This run uses the IHP SG13G2 PDK with a modified .lib file. The gates' delay, capacitance and power values were changed, so the results differ from those of the original IHP SG13G2. The other PDK files (.lef, .gds, wire RC) are unchanged.

--- config.mk ---
export PLATFORM = ihp-sg13g2
export DESIGN_NAME = instruction_fetch_unit
export DESIGN_NICKNAME = d
export VERILOG_FILES = /design/src/rtl/instruction_fetch_unit.sv
export SDC_FILE = /design/constraint.sdc
export NUM_CORES = 1
export LEC_CHECK = 0
export BUFFER_PORTS_ARGS = -buffer_cell sg13g2_buf_2
export CAP_MARGIN = 5
export CORE_MARGIN = 18
export CORE_UTILIZATION = 40
export CTS_CLUSTER_SIZE = 8
export DETAILED_ROUTE_END_ITERATION = 16
export LIB_FILES = /design/modified/sg13g2_stdcell_typ_1p20V_25C.lib
export RECOVER_POWER = 50
export SLEW_MARGIN = 15
export SYNTH_ARGS = -nofsm -noshare
export SYNTH_HDL_FRONTEND = slang
export SYNTH_SLANG_ARGS = --single-unit
export TNS_END_PERCENT = 5
--- constraint.sdc ---
create_clock -name clock -period 2.5 [get_ports clock]
set_input_delay 0.375 -clock clock [delete_from_list [all_inputs] [get_ports clock]]
set_output_delay 0.375 -clock clock [all_outputs]
set_load 0.01 [all_outputs]
--- src/rtl/instruction_fetch_unit.sv ---
// Instruction fetch front end: drives the synchronous instruction memory
// address, tracks the word currently in flight, and hands fetched words with
// their PC to decode. Decode can stall the stage and branch/jump resolution
// can redirect it. Also counts delivered words and stalled cycles.
module instruction_fetch_unit #(
   parameter logic [31:0] RESET_PC = 32'h0000_0000
) (
   input  logic        clock,
   input  logic        reset,
   input  logic        stall,
   input  logic        redirect_valid,
   input  logic [31:0] redirect_target,
   input  logic [31:0] instruction,
   output logic [31:0] read_address,
   output logic        if_valid,
   output logic [31:0] if_instruction,
   output logic [31:0] if_pc,
   output logic [31:0] fetch_count,
   output logic [31:0] stall_count
);

   typedef enum logic [1:0] {
      IDLE,
      RUN,
      STALL
   } state_t;

   state_t      state_q;
   state_t      state_d;
   logic [31:0] fetch_pc_q;
   logic [31:0] resp_pc_q;
   logic [31:0] target_pc;
   logic        resp_valid;
   logic        unused_target_bits;

   // Word-aligned redirect target; the low two bits never select an address.
   assign target_pc          = {redirect_target[31:2], 2'b00};
   assign unused_target_bits = ^redirect_target[1:0];

   // A word is in flight on the memory output whenever we have left IDLE.
   assign resp_valid = (state_q != IDLE);

   // Memory address: redirect first, then replay the in-flight word while
   // stalled so it is still on the memory output when decode accepts it.
   assign read_address = redirect_valid ? target_pc :
                         (stall && resp_valid) ? resp_pc_q : fetch_pc_q;

   // Fetch state register.
   always_ff @(posedge clock or posedge reset) begin
      if (reset) begin
         state_q <= IDLE;
      end else begin
         state_q <= state_d;
      end
   end

   // Next-state decode: redirect always produces an in-flight word.
   always_comb begin
      state_d = state_q;
      case (state_q)
         IDLE: begin
            if (redirect_valid || !stall) begin
               state_d = RUN;
            end
         end
         RUN: begin
            if (!redirect_valid && stall) begin
               state_d = STALL;
            end
         end
         STALL: begin
            if (redirect_valid || !stall) begin
               state_d = RUN;
            end
         end
         default: begin
            state_d = IDLE;
         end
      endcase
   end

   // PC tracking and output registers; redirect flushes the output.
   always_ff @(posedge clock or posedge reset) begin
      if (reset) begin
         fetch_pc_q     <= RESET_PC;
         resp_pc_q      <= 32'h0;
         if_valid       <= 1'b0;
         if_pc          <= 32'h0;
         if_instruction <= 32'h0;
      end else if (redirect_valid) begin
         if_valid   <= 1'b0;
         resp_pc_q  <= target_pc;
         fetch_pc_q <= target_pc + 32'd4;
      end else if (!stall) begin
         if_valid       <= resp_valid;
         if_pc          <= resp_pc_q;
         if_instruction <= instruction;
         resp_pc_q      <= fetch_pc_q;
         fetch_pc_q     <= fetch_pc_q + 32'd4;
      end
   end

   // Performance counters: words handed to decode and cycles held by stall.
   always_ff @(posedge clock or posedge reset) begin
      if (reset) begin
         fetch_count <= 32'h0;
         stall_count <= 32'h0;
      end else if (!redirect_valid) begin
         if (!stall && resp_valid) begin
            fetch_count <= fetch_count + 32'd1;
         end
         if (stall && if_valid) begin
            stall_count <= stall_count + 32'd1;
         end
      end
   end

endmodule

--- ihp-sg13g2_excerpts/config.mk ---
# From ihp-sg13g2/config.mk (excerpt)
# The design's config.mk overrides what is set with ?=.
export DONT_USE_CELLS += \
sg13g2_lgcp_1 \
sg13g2_sighold \
sg13g2_slgcp_1 \
sg13g2_dfrbp_2
export MIN_ROUTING_LAYER    ?= Metal2
export MAX_ROUTING_LAYER    ?= Metal5
--- ihp-sg13g2_excerpts/tech.lef ---
# From ihp-sg13g2/lef/sg13g2_tech.lef (excerpt)
LAYER Metal1
  TYPE ROUTING ;
  DIRECTION HORIZONTAL ;
  PITCH 0.42 ;
  WIDTH 0.16 ;
END Metal1
LAYER Metal2
  TYPE ROUTING ;
  DIRECTION VERTICAL ;
  PITCH 0.48 ;
  WIDTH 0.20 ;
END Metal2
LAYER Metal3
  TYPE ROUTING ;
  DIRECTION HORIZONTAL ;
  PITCH 0.42 ;
  WIDTH 0.20 ;
END Metal3
LAYER Metal4
  TYPE ROUTING ;
  DIRECTION VERTICAL ;
  PITCH 0.48 ;
  WIDTH 0.20 ;
END Metal4
LAYER Metal5
  TYPE ROUTING ;
  DIRECTION HORIZONTAL ;
  PITCH 0.42 ;
  WIDTH 0.20 ;
END Metal5
# From ihp-sg13g2/lef/sg13g2_stdcell.lef (excerpt)
SITE CoreSite
  CLASS CORE ;
  SIZE 0.48 BY 3.78 ;
END CoreSite
--- ihp-sg13g2_excerpts/setRC.tcl ---
# From ihp-sg13g2/setRC.tcl (excerpt)
# kohm/um and pF/um, for estimates until the routed wires are extracted.
set_layer_rc -layer Metal2 -resistance 2.53519E-03 -capacitance 1.69121E-04
set_layer_rc -layer Metal3 -resistance 1.54329E-03 -capacitance 1.82832E-04
set_layer_rc -layer Metal4 -resistance 6.31424E-04 -capacitance 1.66454E-04
set_layer_rc -layer Metal5 -resistance 6.84051E-04 -capacitance 8.57431E-05
set_wire_rc -signal -resistance 2.07259E-03 -capacitance 1.73072E-04
set_wire_rc -clock -resistance 2.48603E-03 -capacitance 1.44812E-04
--- ihp-sg13g2_excerpts/modified/cells.lib ---
/* modified .lib: these are not the original PDK's values */
/* Excerpt of the modified library that the flow read. Cells: for some kinds of gate, the type with
   the most total area after synthesis (run 1). Some cells of the worst setup path after synthesis
   (run 1) are included. Delay tables are given for some arcs of that path, cut to the rows and
   columns near its slews and loads. The other tables are samples, cut to their first index points.
   Everything else is left out. */
/* /design/modified/sg13g2_stdcell_typ_1p20V_25C.lib (modified) */
library (sg13g2_stdcell_typ_1p20V_25C) {
  delay_model : table_lookup;
  capacitive_load_unit (1,pf);
  leakage_power_unit : "1pW";
  time_unit : "1ns";
  voltage_unit : "1V";
  input_threshold_pct_fall : 50;
  input_threshold_pct_rise : 50;
  nom_voltage : 1.2;
  output_threshold_pct_fall : 50;
  output_threshold_pct_rise : 50;
  slew_lower_threshold_pct_fall : 20;
  slew_lower_threshold_pct_rise : 20;
  slew_upper_threshold_pct_fall : 80;
  slew_upper_threshold_pct_rise : 80;
  power_lut_template (POWER_7x7ds1) {
    variable_1 : input_transition_time;
    variable_2 : total_output_net_capacitance;
  }
  lu_table_template (TIMING_DELAY_7x7ds1) {
    variable_1 : input_net_transition;
    variable_2 : total_output_net_capacitance;
  }
  power_lut_template (passive_POWER_7x1ds1) {
    variable_1 : input_transition_time;
  }
  cell (sg13g2_a21oi_1) {
    area : 9.072;
    cell_leakage_power : 54.949;
    pin (Y) {
      direction : "output";
      function : "!((A1*A2)+B1)";
      timing () {
        related_pin : "A1";
        timing_sense : negative_unate;
        timing_type : combinational;
        cell_fall (TIMING_DELAY_7x7ds1) {
          index_1 ("0.0186, 0.0966");
          index_2 ("0.001, 0.0234");
          values ( \
            "0.0256667, 0.0872801", \
            "0.0446112, 0.114587" \
          );
        }
      }
    }
    pin (A1) {
      direction : "input";
      capacitance : 0.00325503;
    }
    pin (A2) {
      direction : "input";
      capacitance : 0.00329345;
    }
    pin (B1) {
      direction : "input";
      capacitance : 0.00310855;
    }
  }
  cell (sg13g2_and2_1) {
    area : 9.072;
    cell_leakage_power : 75.6855;
    pin (X) {
      direction : "output";
      function : "(A*B)";
      timing () {
        related_pin : "A";
        timing_sense : positive_unate;
        timing_type : combinational;
        cell_rise (TIMING_DELAY_7x7ds1) {
          index_1 ("0.0186, 0.0966, 0.174");
          index_2 ("0.001, 0.0234");
          values ( \
            "0.0377896, 0.0769967", \
            "0.0561377, 0.0958996", \
            "0.0681783, 0.108411" \
          );
        }
      }
    }
    pin (A) {
      direction : "input";
      capacitance : 0.00254256;
    }
    pin (B) {
      direction : "input";
      capacitance : 0.00253612;
    }
  }
  cell (sg13g2_buf_1) {
    area : 7.2576;
    cell_leakage_power : 45.23;
    pin (X) {
      direction : "output";
      function : "A";
    }
    pin (A) {
      direction : "input";
      capacitance : 0.00226339;
    }
  }
  cell (sg13g2_buf_16) {
    area : 45.36;
    pin (X) {
      direction : "output";
      function : "A";
      timing () {
        related_pin : "A";
        timing_sense : positive_unate;
        timing_type : combinational;
        cell_rise (TIMING_DELAY_7x7ds1) {
          index_1 ("0.0186, 0.0966, 0.174");
          index_2 ("0.001, 0.3744, 0.624");
          values ( \
            "0.0537308, 0.124744, 0.167043", \
            "0.0898656, 0.162025, 0.204234", \
            "0.113305, 0.1874, 0.229422" \
          );
        }
      }
    }
    pin (A) {
      direction : "input";
      capacitance : 0.0170499;
    }
  }
  cell (sg13g2_buf_2) {
    area : 9.072;
    pin (X) {
      direction : "output";
      function : "A";
      timing () {
        related_pin : "A";
        timing_sense : positive_unate;
        timing_type : combinational;
        cell_rise (TIMING_DELAY_7x7ds1) {
          index_1 ("0.0186, 0.0966, 0.174");
          index_2 ("0.001, 0.0468");
          values ( \
            "0.0538256, 0.121154", \
            "0.0897681, 0.158134", \
            "0.113024, 0.182812" \
          );
        }
      }
    }
    pin (A) {
      direction : "input";
      capacitance : 0.00261926;
    }
  }
  cell (sg13g2_buf_4) {
    area : 14.5152;
    pin (X) {
      direction : "output";
      function : "A";
      timing () {
        related_pin : "A";
        timing_sense : positive_unate;
        timing_type : combinational;
        cell_rise (TIMING_DELAY_7x7ds1) {
          index_1 ("0.0186, 0.0966");
          index_2 ("0.001, 0.0936");
          values ( \
            "0.0680282, 0.140613", \
            "0.10806, 0.18178" \
          );
        }
      }
    }
    pin (A) {
      direction : "input";
      capacitance : 0.00370215;
    }
  }
  cell (sg13g2_buf_8) {
    area : 23.5872;
    pin (X) {
      direction : "output";
      function : "A";
      timing () {
        related_pin : "A";
        timing_sense : positive_unate;
        timing_type : combinational;
        cell_rise (TIMING_DELAY_7x7ds1) {
          index_1 ("0.0186, 0.0966");
          index_2 ("0.001, 0.1872");
          values ( \
            "0.0536356, 0.123563", \
            "0.0899314, 0.160987" \
          );
        }
      }
    }
    pin (A) {
      direction : "input";
      capacitance : 0.00856578;
    }
  }
  cell (sg13g2_dfrbpq_1) {
    area : 48.9888;
    cell_leakage_power : 311.415;
    pin (Q) {
      direction : "output";
      function : "IQ";
      timing () {
        related_pin : "CLK";
        timing_sense : non_unate;
        timing_type : rising_edge;
        cell_rise (TIMING_DELAY_7x7ds1) {
          index_1 ("0.0186, 0.0966");
          index_2 ("0.001, 0.0234");
          values ( \
            "0.146933, 0.208263", \
            "0.18225, 0.24412" \
          );
        }
      }
    }
    pin (CLK) {
      direction : "input";
      capacitance : 0.00296356;
      internal_power () {
        rise_power (passive_POWER_7x1ds1) {
          index_1 ("0.0186, 0.0966");
          values ( \
            "0.010384, 0.0100209" \
          );
        }
      }
    }
    pin (D) {
      direction : "input";
      capacitance : 0.00151899;
    }
    pin (RESET_B) {
      direction : "input";
      capacitance : 0.00544273;
    }
    ff (IQ,IQN) {
      clear : "RESET_B'";
      clocked_on : "CLK";
      next_state : "D";
    }
  }
  cell (sg13g2_inv_1) {
    area : 5.4432;
    cell_leakage_power : 25.8313;
    pin (Y) {
      direction : "output";
      function : "!(A)";
      timing () {
        related_pin : "A";
        timing_sense : negative_unate;
        timing_type : combinational;
        cell_rise (TIMING_DELAY_7x7ds1) {
          index_1 ("0.0186, 0.0966");
          index_2 ("0.001, 0.0234, 0.039");
          values ( \
            "0.0108993, 0.0449954, 0.0679126", \
            "0.0211117, 0.0675109, 0.0913413" \
          );
        }
      }
    }
    pin (A) {
      direction : "input";
      capacitance : 0.00255203;
    }
  }
  cell (sg13g2_mux2_1) {
    area : 18.144;
    cell_leakage_power : 100.999;
    pin (X) {
      direction : "output";
      function : "(!S*A0)+(S*A1)";
      timing () {
        related_pin : "A0";
        timing_sense : positive_unate;
        timing_type : combinational;
        cell_rise (TIMING_DELAY_7x7ds1) {
          index_1 ("0.0186, 0.0966, 0.174");
          index_2 ("0.001, 0.0234, 0.039");
          values ( \
            "0.068431, 0.1296, 0.168049", \
            "0.0991918, 0.160649, 0.199182", \
            "0.120124, 0.182355, 0.221012" \
          );
        }
      }
      internal_power () {
        related_pin : "S";
        rise_power (POWER_7x7ds1) {
          index_1 ("0.0186, 0.0966, 0.174");
          index_2 ("0.001, 0.0234, 0.039");
          values ( \
            "0.011346, 0.0118217, 0.0118561", \
            "0.0112318, 0.0116834, 0.0117564", \
            "0.0111928, 0.0115559, 0.0116329" \
          );
        }
      }
    }
    pin (A0) {
      direction : "input";
      capacitance : 0.00250249;
    }
    pin (A1) {
      direction : "input";
      capacitance : 0.00259615;
    }
    pin (S) {
      direction : "input";
      capacitance : 0.00454528;
    }
  }
  cell (sg13g2_nand4_1) {
    area : 10.8864;
    cell_leakage_power : 57.6902;
    pin (Y) {
      direction : "output";
      function : "!(A*B*C*D)";
      timing () {
        related_pin : "A";
        timing_sense : negative_unate;
        timing_type : combinational;
        cell_rise (TIMING_DELAY_7x7ds1) {
          index_1 ("0.0186, 0.0966");
          index_2 ("0.001, 0.0234");
          values ( \
            "0.0163526, 0.0544514", \
            "0.0315152, 0.0803988" \
          );
        }
      }
    }
    pin (A) {
      direction : "input";
      capacitance : 0.003072;
    }
    pin (B) {
      direction : "input";
      capacitance : 0.00322106;
    }
    pin (C) {
      direction : "input";
      capacitance : 0.0032411;
    }
    pin (D) {
      direction : "input";
      capacitance : 0.00320929;
    }
  }
  cell (sg13g2_nor2_1) {
    area : 7.2576;
    cell_leakage_power : 35.6571;
    pin (Y) {
      direction : "output";
      function : "!(A+B)";
      timing () {
        related_pin : "A";
        timing_sense : negative_unate;
        timing_type : combinational;
        cell_rise (TIMING_DELAY_7x7ds1) {
          index_1 ("0.0186, 0.0966");
          index_2 ("0.001, 0.0234, 0.039");
          values ( \
            "0.04027, 0.166, 0.252188", \
            "0.0629862, 0.195878, 0.282356" \
          );
        }
      }
    }
    pin (A) {
      direction : "input";
      capacitance : 0.00392248;
    }
    pin (B) {
      direction : "input";
      capacitance : 0.00376559;
    }
  }
  cell (sg13g2_o21ai_1) {
    area : 9.072;
    cell_leakage_power : 94.98;
    pin (Y) {
      direction : "output";
      function : "!((A1+A2)*B1)";
      timing () {
        related_pin : "A1";
        timing_sense : negative_unate;
        timing_type : combinational;
        cell_rise (TIMING_DELAY_7x7ds1) {
          index_1 ("0.0186, 0.0966");
          index_2 ("0.001, 0.0234");
          values ( \
            "0.0447838, 0.14983", \
            "0.0638834, 0.171541" \
          );
        }
      }
    }
    pin (A1) {
      direction : "input";
      capacitance : 0.00350641;
    }
    pin (A2) {
      direction : "input";
      capacitance : 0.00347422;
    }
    pin (B1) {
      direction : "input";
      capacitance : 0.00333802;
    }
  }
  cell (sg13g2_or2_1) {
    area : 9.072;
    cell_leakage_power : 63.1923;
    pin (X) {
      direction : "output";
      function : "(A+B)";
      timing () {
        related_pin : "A";
        timing_sense : positive_unate;
        timing_type : combinational;
        cell_rise (TIMING_DELAY_7x7ds1) {
          index_1 ("0.0186, 0.0966, 0.174");
          index_2 ("0.001, 0.0234, 0.039");
          values ( \
            "0.037202, 0.0807451, 0.109411", \
            "0.0617301, 0.105618, 0.134319", \
            "0.077548, 0.12201, 0.150684" \
          );
        }
      }
    }
    pin (A) {
      direction : "input";
      capacitance : 0.00244406;
    }
    pin (B) {
      direction : "input";
      capacitance : 0.00227415;
    }
  }
  cell (sg13g2_tielo) {
    area : 7.2576;
    cell_leakage_power : 49.1708;
    pin (L_LO) {
      direction : "output";
      function : "0";
    }
  }
  cell (sg13g2_xnor2_1) {
    area : 14.5152;
    cell_leakage_power : 91.5405;
    pin (Y) {
      direction : "output";
      function : "!(A^B)";
      timing () {
        related_pin : "A";
        timing_sense : non_unate;
        timing_type : combinational;
        cell_rise (TIMING_DELAY_7x7ds1) {
          index_1 ("0.0186, 0.0966");
          index_2 ("0.001, 0.0234");
          values ( \
            "0.0391652, 0.134219", \
            "0.0589952, 0.15738" \
          );
        }
      }
      internal_power () {
        related_pin : "B";
        rise_power (POWER_7x7ds1) {
          index_1 ("0.0186, 0.0966");
          index_2 ("0.001, 0.0234");
          values ( \
            "0.00723874, 0.00720866", \
            "0.0069319, 0.00707536" \
          );
        }
      }
    }
    pin (A) {
      direction : "input";
      capacitance : 0.00730833;
    }
    pin (B) {
      direction : "input";
      capacitance : 0.0066148;
    }
  }
}
The following results are with the modified .lib, not the original.
# Yosys cells after proc, flatten, opt, wreduce, memory -nomap -nowiden
# Cells that the tools add are included.
# Widths: inputs -> output; s select.
dict set report op_classes {
  n_reduce_logical 14
  n_eq_ne 5
  n_mux 11
  n_bitwise 2
  add_sub_neg 4
}
# cell n
set ops {}
lappend ops {{$mux 32} 6}
lappend ops {{$add 32x1->32 const B} 2}
lappend ops {{$add 32x3->32 const B} 2}
lappend ops {{$reduce_and 2->1} 4}
lappend ops {{$logic_and 1x1->1} 4}
lappend ops {{$mux 2} 2}
lappend ops {{$ne 2x1->1 const B} 2}
lappend ops {{$pmux 2 s2} 1}
lappend ops {{$eq 2x1->1 const B} 1}
lappend ops {{$eq 2x2->1 const B} 1}
lappend ops {{$logic_not 1->1} 2}
lappend ops {{$logic_not 2->1} 1}
lappend ops {{$mux 1} 2}
lappend ops {{$ne 2x2->1 const B} 1}
lappend ops {{$not 1->1} 2}
lappend ops {{$reduce_bool 2->1} 1}
lappend ops {{$reduce_or 2->1} 1}
lappend ops {{$logic_or 1x1->1} 1}
dict set report word_totals {
  register_bits 195
  out_inout_bits 161
}

# Longest topological paths before layout
# Gate-level depths: netlist (run 1).
dict set report logic_depth {
  ltp_word 4
  depth_mapped 11
  ltp_nobuf 6
}

# Worst setup path after synthesis (run 1)
# No wires, ideal clock.
dict set report synth_path {
  path_type {input to output}
  start {in redirect_valid}
  end {out read_address[2]}
  t_arrival_ps 1210
  path_stages 9
  required_time_ps 2125
  slack_ps 915
  path_buffers 8
  path_cell_list {buf_16 buf_4 buf_8 buf_4 buf_4 buf_4 buf_4 buf_2 a21oi_1}
}
dict set report synth_between {
  elab_chain_len 1
}
# element line
set synth_lines {}
lappend synth_lines {{from (decl)} 11} ;# input logic redirect_valid,
lappend synth_lines {{$mux 32} 45} ;# assign read_address = redirect_valid ? target_pc :
lappend synth_lines {{to (decl)} 14} ;# output logic [31:0] read_address,
# Every way passes these cells.

# Final worst setup path (run 1)
dict set report layout_path {
  start {reg state_q[0]}
  end {out read_address[31]}
}
dict set report layout_between {
  elab_chain_len 4
}
# element line
set layout_lines {}
lappend layout_lines {{from (decl)} 28} ;# state_t state_q;
lappend layout_lines {{from (signal assigned)} 53} ;# state_q <= state_d;
lappend layout_lines {{$reduce_bool 2->1} 41} ;# assign resp_valid = (state_q != IDLE);
lappend layout_lines {{$logic_and 1x1->1} 46} ;# (stall && resp_valid) ? resp_pc_q : fetch_pc_q;
lappend layout_lines {{$mux 32} 46}
lappend layout_lines {{$mux 32} 45}
# Every way passes these cells.

# Cells and area after synthesis (run 1), for the excerpt's cell types
# lib_cell n area_um2
set synth_cell_usage {}
lappend synth_cell_usage {dfrbpq_1 189 9258.9}
lappend synth_cell_usage {mux2_1 160 2903.0}
lappend synth_cell_usage {xnor2_1 88 1277.3}
lappend synth_cell_usage {nand4_1 45 489.9}
lappend synth_cell_usage {buf_1 49 355.6}
lappend synth_cell_usage {a21oi_1 39 353.8}
lappend synth_cell_usage {o21ai_1 29 263.1}
lappend synth_cell_usage {nor2_1 31 225.0}
lappend synth_cell_usage {and2_1 21 190.5}
lappend synth_cell_usage {inv_1 23 125.2}
lappend synth_cell_usage {buf_2 13 117.9}
lappend synth_cell_usage {buf_8 5 117.9}
lappend synth_cell_usage {buf_4 7 101.6}
lappend synth_cell_usage {or2_1 7 63.5}
lappend synth_cell_usage {buf_16 1 45.4}
lappend synth_cell_usage {tielo 1 7.3}
lappend synth_cell_usage {{types not in the excerpt (20)} 203 2042.7}
lappend synth_cell_usage {total 911 17938.7}

# Worst setup path after synthesis (run 1), arc by arc
# No wires, ideal clock.
dict set report synth_path_start {
  path_type {input to output}
  input_arrival_ns 0.3750
}
# lib_cell pins edge_in_out input_transition_ns output_load_pF arc_delay_ns t_out_ns
set synth_path_arcs {}
lappend synth_path_arcs {buf_16 A->X rise->rise 0.0000 0.0267 0.0500 0.4250}
lappend synth_path_arcs {buf_4 A->X rise->rise 0.0190 0.0343 0.0943 0.5193}
lappend synth_path_arcs {buf_8 A->X rise->rise 0.0487 0.0306 0.0788 0.5981}
lappend synth_path_arcs {buf_4 A->X rise->rise 0.0288 0.0336 0.0988 0.6969}
lappend synth_path_arcs {buf_4 A->X rise->rise 0.0483 0.0376 0.1122 0.8091}
lappend synth_path_arcs {buf_4 A->X rise->rise 0.0526 0.0301 0.1084 0.9176}
lappend synth_path_arcs {buf_4 A->X rise->rise 0.0460 0.0351 0.1089 1.0265}
lappend synth_path_arcs {buf_2 A->X rise->rise 0.0502 0.0336 0.1166 1.1431}
lappend synth_path_arcs {a21oi_1 A1->Y rise->fall 0.0758 0.0100 0.0668 1.2099}
dict set report synth_path_end {
  t_arrival_ns 1.2099
  required_time_ns 2.1250
  slack_ns 0.9151
}

The following results are with the modified .lib, not the original.
==> results of run 1 <==
## where the power goes
group	switching (mW)	internal, mW	total, mW
clock network	0.981	1.67	2.65
registers	0.178	4.21	4.39
logic	0.465	0.500	0.965
## state kept, by name (all words and copies together) (netlist names)
| name | flops |
|---|---|
| if_valid | 1 |
| if_instruction | 32 |
| resp_pc_q | 30 |
| state_q | 2 |
| fetch_pc_q | 30 |
| fetch_count | 32 |
| if_pc | 30 |
| stall_count | 32 |
## worst paths after layout
kind / from / endpoint / slack (ns) / cells after the start
setup / recovery: state_q[0] / read_address[31] / 0.62 / 7
hold / removal: redirect_target[2] / fetch_pc_q[2] / 0.19 / 2
setup reg to reg: if_valid / stall_count[23] / 1.07 / 6
hold reg to reg: fetch_count[31] / fetch_count[31] / 0.25 / 1
max in group asynchronous: reset / if_pc[19] / 1.44 / 5
min in group asynchronous: reset / fetch_count[30] / 0.27 / 2
## kinds of logic (layout without fill, tap and decap cells)
kind of cell | Yosys count | in the layout | synth area share, %
muxes | 160 | 160 | 16.18
xor gates and xnor gates | 107 | 107 | 8.658
and+or+nand+nor | 272 | 272 | 14.17
DFF | 189 | 189 | 51.61
AOI/OAI and AO/OA | 84 | 84 | 4.519
other | 1 | 4 | 0.04046
buffers and inverters | 98 | 391 | 4.814
## layout make-up
type	instances	share of cell area [%]
clock buffer	52	7.170
tie	4	0.1359
timing repair buffer	316	12.31
sequential	189	43.35
multi-input combinational	623	36.45
inverter	23	0.5861
## routing by layer
layer   global-route usage [%]  share of wire [%]  wire length (µm)
Metal5                       0                  0                 0
Metal4                       0               0.63               234
Metal3                   13.13                 46             17020
Metal2                   19.43                 54             20150
## layout by cell type, fill, tap and decap left out
cell and count:
a21oi_1 39, buf_8 33, nand4_1 45, or3_1 1, xor2_1 19, nor2_1 33, nor3_2 2, a221oi_1 3
inv_1 23, or4_1 3, nand2_1 67, o21ai_1 29, buf_1 131, dfrbpq_1 189, nor2_2 3, nor3_1 5
and4_1 8, a21o_1 5, nor2b_1 10, nor4_1 9, a22oi_1 8, buf_2 188, tielo 4, or2_1 7
nor2b_2 1, buf_16 16, mux2_1 160, nand3b_1 4, and3_1 9, nand2b_1 11, nand3_1 33, and2_1 21
xnor2_1 88
## critical path: cells and delay by family (launching register included)
family	cells	cell delay, ns
buf+inv	3	0.54
mux	2	0.28
flops	1	0.18
simple gates	2	0.17
==> flow_summary.toml, run 1 <==
[clock_tree]
clk_pin_slew_ns = 0.03
cts_buffers = 49
cts_tree = "built"
cts_max_level = 5
root_buffer = "buf_8"
clk_latency_ns = 0.36
postCtsSetupRepairBufs = 0
cts_buffer_depth = 3
clock-sinks = 189
cts_resized = 0
cts-hold-fix-buffers = 0

[power_and_ir_drop]
powerDensity_nw_per_um2 = 375.0
max-vdd-ir-drop_v = 0.01083
total_power_mw = 8.009
cellLeakagePower_nw = 1208

[timing]
hold_viol_final = 0
relSlewSlack_pct = 77.04
drv_fanout = 1
slew_viol_final = 0
min_period_over_period_pct = 75.29
layout_setup_ws_ns = 0.6177
tns_ns = 0
holdWs_ns = 0.1881
setup_viol = 0
period_minus_slack_ns = 1.882
max_freq_ghz = 0.5313
finClkSkew_ns = 0.01590
tightest_slew_ns = 0.5757
grt_setup_unrepaired = "no"

[floorplan]
taps = 0
die-width_um = 247.8
fp.coreArea_um2 = 43910
design.die.area_um2 = 61390
rows = 55
initial_core_util_pct = 40.86
die_h_um = 247.8
io_pins = 229

[final_layout]
multiInputGateArea_um2 = 7786
area_growth_pct = 19.07
postLayoutCellArea_um2 = 21360
regArea_um2 = 9259
drive_gt1_share_pct = 20.13
stdcell_count = 1207
fin_nets = 1274
n_antenna_cell = 0
post-route-util_pct = 48.64
nFillCells = 2537

[place]
place_congestion = 0.5282
port-buffer-count = 222
postPlaceCellArea_um2 = 19930
pre_cts_slack_ns = 0.6672
dp_hpwl_um = 29340
dp.cells = 1155

[synthesis]
synthFlopType = "dfrbpq_1"
synth_commonest_cells = "189 x dfrbpq_1, 160 x mux2_1, 88 x xnor2_1, 67 x nand2_1, 49 x buf_1"
synth.distinct_cells = 36
ys.warnings.count = 1
synth_area_um2 = 17940
synthesis.area_per_instance_um2 = 19.69
synthTopCellsByArea = "dfrbpq_1 52%, mux2_1 16%, xnor2_1 7.1%"
synth_top_area_share_pct = 51.61
ys_seq_area_share_pct = 51.61
yosysMostFrequentCell = "dfrbpq_1"
synthCells = 911
synth.ff_latch_count = 189
synth.largest_area_cell = "dfrbpq_1"

[run_status]
status = "finished with violations"
violations = "max-fanout violations"

[route]
drt.antenna.violating_nets = 0
drcViolationCount = 0
route.vias.total = 7270
routed_wl_um = 37400
firstDrtPassIters = 4
vias_per_cell = 6.023
drt_iter0_drc = 344
drt-wirelength-per-cell_um = 30.99

[worst_setup_path]
slowest_delay_ns = 0.24
cp_cell_sequence = "or2_1 > nand2_1 > buf_1 > buf_1 > mux2_1 > mux2_1 > buf_2"
crit_type = "register to output port"
worstPathMaxFanout = 8
slowest_stage = "buf_1"
endpoint_kind = "output port"
cp-start-kind = "register"
cp.required_ns = 2.12
crit_arrival_ns = 1.51

[global_routing]
antenna_found_initial = 0
grt_max_degree = 17
overflow = 0
grtUsageTotal_pct = 7.977
grt_pass1_wl_um = 56880
grt_pass1_vias = 7907

[min_path]
min_path_type = "input pin to register"

[flow_run]
maxCapViolCount = 0
Power figures use the tool's default switching activity.
==> run 2, diff against run 1 <==
==> constraint.sdc (replaced) <==
create_clock -name clock -period 1.82 [get_ports clock]
set_input_delay 0.273 -clock clock [delete_from_list [all_inputs] [get_ports clock]]
set_output_delay 0.273 -clock clock [all_outputs]
set_load 0.01 [all_outputs]
The following results are with the modified .lib, not the original.
==> flow_summary.toml, run 2 (same netlist as run 1, synthesis figures left out) <==
[floorplan]
die_h_um = 247.8
initial_core_util_pct = 40.86
io_pins = 229
fp.coreArea_um2 = 43910
die-width_um = 247.8
design.die.area_um2 = 61390
rows = 55
taps = 0

[worst_setup_path]
worstPathMaxFanout = 8
crit_type = "register to output port"
crit_family = "buffers and inverters"
cp_cell_sequence = "or2_1 > nand2_2 > buf_8 > buf_2 > mux2_1 > nor2_1 > a21oi_1 > buf_2"
critPathBufInv = 3
slowest_delay_ns = 0.20
cp.required_ns = 1.55
endpoint_kind = "output port"
slowest_stage = "dfrbpq_1"
crit_arrival_ns = 1.38
r2r_slack_ns = 0.47
path_common_cell = "buf_2"
cp-start-kind = "register"

[clock_tree]
postCtsSetupRepairBufs = 0
cts_tree = "built"
clk_latency_ns = 0.36
clk_pin_slew_ns = 0.03
cts_buffers = 49
clock-sinks = 189
root_buffer = "buf_8"
cts_resized = 0
cts_buffer_depth = 3
cts-hold-fix-buffers = 0
cts_max_level = 5

[route]
route.vias.total = 7331
drt_iter0_drc = 327
drt-wirelength-per-cell_um = 30.96
drcViolationCount = 0
routed_wl_um = 37740
vias_per_cell = 6.014
firstDrtPassIters = 4
drt.antenna.violating_nets = 0

[final_layout]
reg.largest.list = "fetch_count (32), if_instruction (32), stall_count (32)"
drive_gt1_share_pct = 21.66
n_antenna_cell = 0
fin_nets = 1286
final_cell_mix = "207 x buf_2, 189 x dfrbpq_1, 160 x mux2_1, 123 x buf_1, 88 x xnor2_1"
stdcell_count = 1219
area_growth_pct = 19.85
final_common_cell = "buf_2"

[power_and_ir_drop]
cellLeakagePower_nw = 1209
max-vdd-ir-drop_v = 0.01527
powerDensity_nw_per_um2 = 512.8

[place]
place_congestion = 0.5275
dp.cells = 1167
port-buffer-count = 222
dp_hpwl_um = 29620
pre_cts_slack_ns = 0.1591

[run_status]
status = "finished with violations"
violations = "max-fanout violations"

[timing]
layout_setup_ws_ns = 0.1719
slew_viol_final = 0
grt_setup_unrepaired = "no"
max_freq_ghz = 0.6068
finClkSkew_ns = 0.01685
period_minus_slack_ns = 1.648
hold_viol_final = 0
tns_ns = 0
drv_fanout = 1
relSlewSlack_pct = 85.04
min_period_over_period_pct = 90.55
tightest_slew_ns = 0.3750
setup_viol = 0

[global_routing]
overflow = 0
grt_pass1_vias = 7887
grtUsageTotal_pct = 8.005
grt_pass1_wl_um = 57000
grt_max_degree = 17
antenna_found_initial = 0

[flow_run]
maxCapViolCount = 0

[min_path]
min_path_type = "input pin to register"
-- run 2: cell count changes in the layout (fill, tap and decap cells not counted) --
cell and change:
buf_2 +19, buf_1 -8, buf_8 +1, nand2_1 -1
nand2_2 +1
-- run 2: routing by layer --
| metal | routed length [µm] | GRT usage (%) | vias up |
|---|---|---|---|
| Metal5 | 0 | 0 | - |
| Metal4 | 214 | 0 | 0 |
| Metal3 | 17650 | 13.28 | 61 |
| Metal2 | 19880 | 19.36 | 3363 |
| Metal1 | - | - | 3907 |
-- run 2: worst paths after layout --
| path | end | from | cells after the start |
|---|---|---|---|
| max in group asynchronous | if_pc[2] | reset | 5 |
| max reg2reg | fetch_pc_q[17] | fetch_pc_q[4] | 7 |
| max | read_address[23] | state_q[0] | 8 |
| min in group asynchronous | fetch_count[28] | reset | 2 |
| min | if_instruction[6] | instruction[6] | 2 |
| min reg2reg | fetch_pc_q[7] | fetch_pc_q[7] | 2 |
-- run 2: metrics by stage --
step                      area [µm²]  utilization [%]  hold slack, ns  total power, mW
after floorplan                17960                -          0.2293            6.864
after global placement         20030            45.62          0.2377            7.430
after detailed placement       20030            45.62          0.2404            7.455
after CTS                      21560            49.11         0.05862            11.13
after global routing           21500            48.97         0.02974            11.42
final                          21500            48.97         0.08514            11.03
-- run 2: cell type report --
class / count / area, µm²
Fill cell: 2502 / 22410
Inverter: 23 / 125.2
Sequential cell: 189 / 9259
Timing Repair Buffer: 328 / 2767
Tie cell: 4 / 29.03
Clock buffer: 52 / 1531
Multi-Input combinational cell: 623 / 7789
-- run 2: power breakdown --
group	switching, mW	internal, mW
Combinational	0.635	0.703
Clock	1.35	2.30
Sequential	0.249	5.79
